==> config.mk <==
export PLATFORM = asap7
export DESIGN_NAME = reg_file_sb
export DESIGN_NICKNAME = d
export VERILOG_FILES = /design/src/rtl/reg_file_sb_pkg.sv /design/src/rtl/reg_file_sb_pend_ctr.sv /design/src/rtl/reg_file_sb.sv
export SDC_FILE = /design/constraint.sdc
export NUM_CORES = 2
export LEC_CHECK = 0
export ABC_CLOCK_PERIOD_IN_PS = 390
export BUFFER_PORTS_ARGS = -buffer_cell BUFx2_ASAP7_75t_R
export CORE_MARGIN = 1.2
export CORE_UTILIZATION = 30
export CORNER = BC
export CTS_BUF_LIST = BUFx4_ASAP7_75t_R BUFx8_ASAP7_75t_R
export CTS_CLUSTER_SIZE = 16
export DETAILED_ROUTE_END_ITERATION = 16
export PLACE_DENSITY_LB_ADDON = 0.05
export SLEW_MARGIN = 20
export SYNTH_ARGS = -nofsm -noshare
export SYNTH_HDL_FRONTEND = slang
export SYNTH_SLANG_ARGS = --single-unit
export TNS_END_PERCENT = 1
==> constraint.sdc <==
# times in ps, capacitances in fF
create_clock -name clk -period 390 [get_ports clk]
set_input_delay 78 -clock clk [delete_from_list [all_inputs] [get_ports clk]]
set_output_delay 78 -clock clk [all_outputs]
set_load 2 [all_outputs]
==> src/rtl/reg_file_sb_pkg.sv <==
// Shared constants for the reg_file_sb register file / pending-write scoreboard.
//   REG_NUM    number of GPRs (index 0 reads as zero and is never written)
//   DATA_W     register width
//   PEND_W     pending-counter width; up to 2**PEND_W-1 writers in flight per reg
//   REG_ADDR_W register address width
//   ZERO_WORD  all-zero data word
// Optional feature macro: REG_FILE_BYPASS_EN (see reg_file_sb.sv).
package reg_file_sb_pkg;

  localparam int REG_NUM    = 32;
  localparam int DATA_W     = 32;
  localparam int PEND_W     = 2;
  localparam int REG_ADDR_W = $clog2(REG_NUM);

  localparam logic [DATA_W-1:0] ZERO_WORD = '0;

  // An operand is still busy unless the only outstanding writer commits this cycle.
  function automatic logic operand_busy(input logic nz, input logic last_one, input logic commit_hit);
    return nz && !(last_one && commit_hit);
  endfunction

endpackage

==> src/rtl/reg_file_sb_pend_ctr.sv <==
// Per-register pending-write counter.
//   clk, rst_n  clock, async active-low reset
//   inc_i       a writer to this reg was issued
//   dec_i       a writer to this reg committed
//   clr_i       flush: drop every in-flight writer (wins over inc/dec)
//   cnt_o       current count
//   nz_o        at least one writer outstanding
//   full_o      count at maximum
// Saturates at both ends; inc and dec together leave the count unchanged.
module reg_file_sb_pend_ctr
  import reg_file_sb_pkg::*;
(
  input  logic              clk,
  input  logic              rst_n,
  input  logic              inc_i,
  input  logic              dec_i,
  input  logic              clr_i,
  output logic [PEND_W-1:0] cnt_o,
  output logic              nz_o,
  output logic              full_o
);

  localparam logic [PEND_W-1:0] CNT_MAX = '1;

  logic [PEND_W-1:0] cnt_q;
  logic [PEND_W-1:0] cnt_d;

  always_comb begin
    cnt_d = cnt_q;
    if (clr_i) begin
      cnt_d = '0;
    end else if (inc_i && !dec_i && (cnt_q != CNT_MAX)) begin
      cnt_d = cnt_q + 1'b1;
    end else if (dec_i && !inc_i && (cnt_q != '0)) begin
      cnt_d = cnt_q - 1'b1;
    end
  end

  always_ff @(posedge clk or negedge rst_n) begin
    if (!rst_n) begin
      cnt_q <= '0;
    end else begin
      cnt_q <= cnt_d;
    end
  end

  assign cnt_o  = cnt_q;
  assign nz_o   = (cnt_q != '0);
  assign full_o = (cnt_q == CNT_MAX);

endmodule

==> src/rtl/reg_file_sb.sv <==
// GPR array (32x32, $0 hard-wired zero) with two combinational read ports,
// one write-back port and a per-register pending-write scoreboard.
//   clk, rst_n                       clock, async active-low reset
//   read_en_x / read_addr_x          operand read request (x = 1, 2)
//   read_data_x                      operand data, combinational
//   issue_valid / issue_write_en /
//   issue_write_addr                 ID issue; marks destination pending
//   write_en / write_addr /
//   write_data                       WB commit; writes array, clears one pending mark
//   flush                            cancel all in-flight writers
//   stall_req                        operand hazard or pending counter full
// Macro REG_FILE_BYPASS_EN: when defined, a same-cycle commit is forwarded to
// matching reads and releases the hazard in that cycle; when undefined reads
// see the pre-write array value and release one cycle later.
module reg_file_sb
  import reg_file_sb_pkg::*;
(
  input  logic                  clk,
  input  logic                  rst_n,
  input  logic                  read_en_1,
  input  logic [REG_ADDR_W-1:0] read_addr_1,
  output logic [DATA_W-1:0]     read_data_1,
  input  logic                  read_en_2,
  input  logic [REG_ADDR_W-1:0] read_addr_2,
  output logic [DATA_W-1:0]     read_data_2,
  input  logic                  issue_valid,
  input  logic                  issue_write_en,
  input  logic [REG_ADDR_W-1:0] issue_write_addr,
  input  logic                  write_en,
  input  logic [REG_ADDR_W-1:0] write_addr,
  input  logic [DATA_W-1:0]     write_data,
  input  logic                  flush,
  output logic                  stall_req
);

  logic [DATA_W-1:0] regs_q [REG_NUM];

  logic [REG_NUM-1:0][PEND_W-1:0] cnt;
  logic [REG_NUM-1:0]             nz;
  logic [REG_NUM-1:0]             full;

  logic hazard_1;
  logic hazard_2;
  logic full_hit;

  // $0 never has a pending writer.
  assign cnt[0]  = '0;
  assign nz[0]   = 1'b0;
  assign full[0] = 1'b0;

  for (genvar r = 1; r < REG_NUM; r++) begin : g_pend
    logic inc;
    logic dec;

    assign inc = issue_valid && issue_write_en && (issue_write_addr == REG_ADDR_W'(r)) && !stall_req;
    assign dec = write_en && (write_addr == REG_ADDR_W'(r));

    reg_file_sb_pend_ctr u_ctr (
      .clk    (clk),
      .rst_n  (rst_n),
      .inc_i  (inc),
      .dec_i  (dec),
      .clr_i  (flush),
      .cnt_o  (cnt[r]),
      .nz_o   (nz[r]),
      .full_o (full[r])
    );
  end

  always_ff @(posedge clk or negedge rst_n) begin
    if (!rst_n) begin
      for (int i = 0; i < REG_NUM; i++) begin
        regs_q[i] <= ZERO_WORD;
      end
    end else if (write_en && (write_addr != '0)) begin
      regs_q[write_addr] <= write_data;
    end
  end

  always_comb begin
    read_data_1 = ZERO_WORD;
    if (rst_n && read_en_1 && (read_addr_1 != '0)) begin
      read_data_1 = regs_q[read_addr_1];
`ifdef REG_FILE_BYPASS_EN
      if (write_en && (write_addr == read_addr_1)) begin
        read_data_1 = write_data;
      end
`endif
    end
  end

  always_comb begin
    read_data_2 = ZERO_WORD;
    if (rst_n && read_en_2 && (read_addr_2 != '0)) begin
      read_data_2 = regs_q[read_addr_2];
`ifdef REG_FILE_BYPASS_EN
      if (write_en && (write_addr == read_addr_2)) begin
        read_data_2 = write_data;
      end
`endif
    end
  end

`ifdef REG_FILE_BYPASS_EN
  assign hazard_1 = read_en_1 && (read_addr_1 != '0) &&
                    operand_busy(nz[read_addr_1], cnt[read_addr_1] == PEND_W'(1),
                                 write_en && (write_addr == read_addr_1));
  assign hazard_2 = read_en_2 && (read_addr_2 != '0) &&
                    operand_busy(nz[read_addr_2], cnt[read_addr_2] == PEND_W'(1),
                                 write_en && (write_addr == read_addr_2));
`else
  assign hazard_1 = read_en_1 && (read_addr_1 != '0) && nz[read_addr_1];
  assign hazard_2 = read_en_2 && (read_addr_2 != '0) && nz[read_addr_2];
`endif

  // A commit to the same destination frees a slot, so a full counter can still accept the issue.
  assign full_hit = issue_valid && issue_write_en && full[issue_write_addr] &&
                    !(write_en && (write_addr == issue_write_addr));

  assign stall_req = rst_n && (hazard_1 || hazard_2 || full_hit);

endmodule

======== Yosys cells after proc, flatten, opt, wreduce, memory -nomap -nowiden ========
Cells that the tools add are included.
storage, ports and cells
  word-level logic and storage cells ...... 733
  register bits after elaboration ......... 1086
cells by class
  reduce and logical (&&, ||, !) cells .... 363
  mux-type cells .......................... 110
  eq/ne operators ......................... 125
  add/sub/neg operators ................... 62
  magnitude comparators ................... 7
  bitwise operators ....................... 3
operators with widths
  cell                                                                           number
  1024-bit bitwise mux                                                           1
  32-bit binary-select mux with 5-bit select                                     2
  1-bit logical AND                                                              232
  32-bit 2-to-1 mux                                                              7
  2-bit 2-to-1 mux                                                               93
  32-bit demux with 5-bit select                                                 1
  5-bit == test (second input constant)                                          32
  3-bit nonzero test                                                             31
  5-bit by 4-bit == test with 1-bit output (second input constant)               16
  1-bit zero test                                                                64
  2-bit by 1-bit adder with 2-bit output (second input constant)                 31
  2-bit == test (second input constant)                                          31
  2-bit inequality test (second input constant)                                  31
  2-bit nonzero test                                                             31
  2-bit by 1-bit subtractor with 2-bit output (second input constant)            31
  5-bit by 3-bit == test with 1-bit output (second input constant)               8
  5-bit by 2-bit == test with 1-bit output (second input constant)               4
  6-bit >= comparator (second input constant)                                    3
  5-bit by 6-bit less-than comparator with 1-bit output (second input constant)  3
  5-bit inverter with 6-bit output                                               3
  1-bit binary-select mux with 5-bit select                                      3
  5-bit nonzero test                                                             3
  5-bit by 1-bit == test with 1-bit output (second input constant)               2
  6-bit by 1-bit less-than comparator with 1-bit output (second input constant)  1
  other kinds (3)                                                                6

======== Logic depth before layout (Yosys ltp) ========
  depth after elaboration ................. 15
  mapped depth ............................ 15
  mapped depth without buffers ............ 10

======== Cells and area by module ========
Synthesis repeated with hierarchy kept, for this count alone.
second synthesis, totals
  cell total of the unflattened synthesis .. 8071
  area total of the unflattened synthesis .. 1010.977 µm²
by module, submodules not included
  module                area an instance (µm²)  times used  cells each
  reg_file_sb           942.276                 1           7482
  reg_file_sb_pend_ctr  2.216                   31          19

======== Worst setup path before layout ========
No wires, ideal clock.
  kind .................................... input port to output port
  from .................................... input port read_addr_2[0]
  to ...................................... output port read_data_2[29]
  path slack .............................. -5.9 ps
  arrival time ............................ 317.9 ps
  cell stages on the path ................. 11
  required time ........................... 312.0 ps
  path through ............................ BUFx6f BUFx3 BUFx2 BUFx2 BUFx2 BUFx2 NAND2x1 AO32x1 OA21x2 AO32x1 OA211x2
between the ends
  word-level cells in the longest chain between the ends .. 5
RTL lines
  what                                                    line               text
  from (decl)                                             reg_file_sb.sv:24  input logic [REG_ADDR_W-1:0] read_addr_2,
  5-bit inverter with 6-bit output (implied by the code)  reg_file_sb.sv:95  read_data_2 = regs_q[read_addr_2];
  32-bit binary-select mux with 5-bit select              reg_file_sb.sv:95
  32-bit 2-to-1 mux (implied by the code) (2 in a row)    reg_file_sb.sv:95
  32-bit 2-to-1 mux (*)                                   reg_file_sb.sv:94  if (rst_n && read_en_2 && (read_addr_2 != '0)) begin
  to (decl)                                               reg_file_sb.sv:25  output logic [DATA_W-1:0] read_data_2,
Every way passes the cells marked *; elsewhere a longest branch is shown, timed or not. The select of a mux whose other input is x is not followed.

======== Worst setup path after layout ========
  from .................................... input port read_addr_2[0]
  to ...................................... output port read_data_2[30]
Same word-level chain as after synthesis.

==> qor.csv <==
metric,value,unit
yosys.area.top_type,DFFASRHQNx1,
synthToLayoutAreaGrowth,12.9,%
globalRouteOverflowTotal,0,
worst-setup-path-type,input pin to output port,
via_per_inst,8.93,
grt_start_max_net_pins,97,
start_util,0.302,
post-route-util,0.341,
fin_nets,9270,
crit_arrival,336,ps
start_kind,input pin,
grt_setup_unrepaired,yes,
fp.dieW,60.6,µm
reg2reg_from,g_pend[19].u_ctr.cnt_o[0]$_DFFE_PN0P_,
place.port_buffers,124,
m3_length,20.0,mm
relSlewSlack,0.165,
cap_violations,0,
synth_seq_cells,1054,
violations,negative setup slack,
endpoint_kind,output port,
crit_required,312,ps
drc,0,
fin_crit,414,ps
grt_use_total,0.133,
netlist_area,0.00102,mm²
synth_comb_area_leader,simple AND/OR/NAND/NOR gates,
place_area,0.00110,mm²
syn_area_per_cell,0.126,µm²
cts-root-buf,BUFx8,
p_per_area,11900,mW/mm²
finalHoldViolCount,0,
clock_path_buffers,4,
insertion_delay,96,ps
synth-simple-area-share,0.259,
ff2ff_setup_slack,56,ps
dieHeight,60.6,µm
synth_area_leaders,"DFFASRHQNx1 39%, OA211x2 11%, AO21x1 10%",
antenna_cells,0,
crit_start,read_addr_2[0],
min_path_type,input pin to asynchronous set/reset pin,
core-area,0.00336,mm²
die_area,0.00367,mm²
netlist.area_leader.share,0.394,
fin_skew,5.77,ps
cts.sinks,1054,
setup_violations,65,
ys_types,39,
grt_pass1_wl,56.6,mm
yosys.area_share.xor_xnor,0.000790,
synth_fa_ha_area_frac,0,
m2_length,17.6,mm
tritoncts,done,
m4WireLength,4.32,mm
wirelength,42.8,mm
period_share,1.06,
status,finished with violations,
globalplace.congestion,0.586,
num_rows,214,
worstPathMaxFanout,25,
max_freq,2420,MHz
clk_pin_slew,11,ps
slew_violations,0,
tightestPinTransition,267,ps
initialDrtViolationCount,2551,
p_leak,628,nW
synth-seq-area-share,0.394,
preCtsSetupSlack,-17.4,ps
synth_compound_area_frac,0.257,
final_antenna_net_count,0,
grt_pass1_vias,71300,
final_area,0.00115,mm²
vias,88900,
ioPinCount,125,
firstDrtPassIters,4,
netlist_instances,8043,
ys_warn_count,1,
numCtsBuffers,148,
ir_drop,3080,µV
htreeDepth,4,
fin_ws,-23.8,ps
post_drt_wl_per_cell,4.30,µm
drive_above_1_share,0.270,
post-dp-hpwl,28.2,mm
[cells in the mapped netlist (all sizes together)]
| library cell | n |
|---|---|
| AND5 | 11 |
| NAND2 | 974 |
| BUF | 839 |
| AO21 | 1173 |
| OA211 | 1000 |
| NAND3 | 13 |
| AO31 | 4 |
| AND4 | 20 |
| AOI22 | 1 |
| OR4 | 7 |
| AO32 | 65 |
| AND2 | 192 |
| INV | 647 |
| OR2 | 40 |
| OA21 | 166 |
| OR5 | 11 |
| AOI21 | 26 |
| DFFASRHQN | 1054 |
| TIEHI | 1 |
| AO222 | 3 |
| AO211 | 1 |
| NOR3 | 14 |
| AOI221 | 6 |
| AND3 | 528 |
| NOR2 | 678 |
| OAI22 | 13 |
| OA31 | 8 |
| OAI21 | 18 |
| OR3 | 487 |
| AOI211 | 5 |
| OA33 | 2 |
| XNOR2 | 5 |
| AO221 | 31 |
[final timing paths]
kind	endpoint	depth (start not counted)
worst max-delay path	read_data_2[30]	9
worst min-delay path	regs_q[966]$_DFFE_PN0P_	3
worst max register to register	g_pend[20].u_ctr.cnt_o[0]$_DFFE_PN0P_	12
worst min register to register	regs_q[305]$_DFFE_PN0P_	2
max in group asynchronous	regs_q[87]$_DFFE_PN0P_	6
min in group clk	regs_q[975]$_DFFE_PN0P_	2
[layout make-up]
cell class	instances	area, µm²
clock buffer	235	37.6
clock inverter	14	0.919
fill	16800	2210
inverter	647	28.6
multi-input combinational	5502	527
sequential	1054	400
tap	644	18.8
tie	1054	46.1
timing repair buffer	803	88.0
[cells by family after synthesis]
family,after synthesis
xor gates and xnor gates,5
and+or+nand+nor,2975
other,1
buffers and inverters,1486
AOI/OAI and AO/OA,2522
DFF,1054
[flip-flops by register name, summed over array words and instances (netlist names)]
name	cells
regs_q	992
g_pend.u_ctr.cnt_o	62
[per-layer routing]
layer,GRT usage,vias to the layer above,part of all wire
M6,0,2,0.000094
M2,0.331,53500,0.41
M7,0.000582,-,0.00049
M5,0.0173,4,0.018
M4,0.0404,466,0.10
M1,-,29000,-
M3,0.261,5992,0.47
[per-stage QoR]
step	instances	TNS, ps	hold WS, ps	power, mW
floorplan	9096	-14.6	48.2	8.66
global placement	9657	-822	49.7	9.45
detailed placement	9657	-821	49.8	9.45
CTS	9946	-447	8.16	13.6
global route	9953	-1275	15.1	14.0
finish	9953	-822	23.1	13.6
[timing repair]
| item | in CTS | in global routing |
|---|---|---|
| cloned | 0 | 1 |
| gates resized for setup | 43 | 26 |
| pin swaps | 15 | 1 |
| setup buffers | 38 | 0 |
| setup endpoints to repair | 63 | 65 |
| endpoints found under the hold margin | 27 | 0 |
| hold buffers | 2 | 0 |
[placed cells by master (no fill, tap or decap), types with 252 or more instances in the layout]
master	synthesis	final
OR3x1	487	487
NAND2x1	974	969
TIEHIx1	1	1054
INVx1	646	637
NOR2x1	677	672
OA211x2	1000	1000
AND3x1	528	513
BUFx6f	5	252
DFFASRHQNx1	1054	1054
BUFx3	10	423
AO21x1	1173	1173
[report_power, final]
group / switching, mW / total [mW] / internal, mW
Sequential: 0.816 / 5.39 / 4.57
Clock: 1.67 / 4.13 / 2.45
Combinational: 1.96 / 4.08 / 2.12
Total: 4.45 / 13.6 / 9.15
[critical path, cell delays in order]
cell	delay [ps]
BUFx8	18
BUFx6f	31
BUFx6f	22
OA211x2	33
OR3x1	21
AND3x1	13
OR3x1	22
OA211x2	34
BUFx2	21
Note: power is estimated with default switching activity, not from simulation.
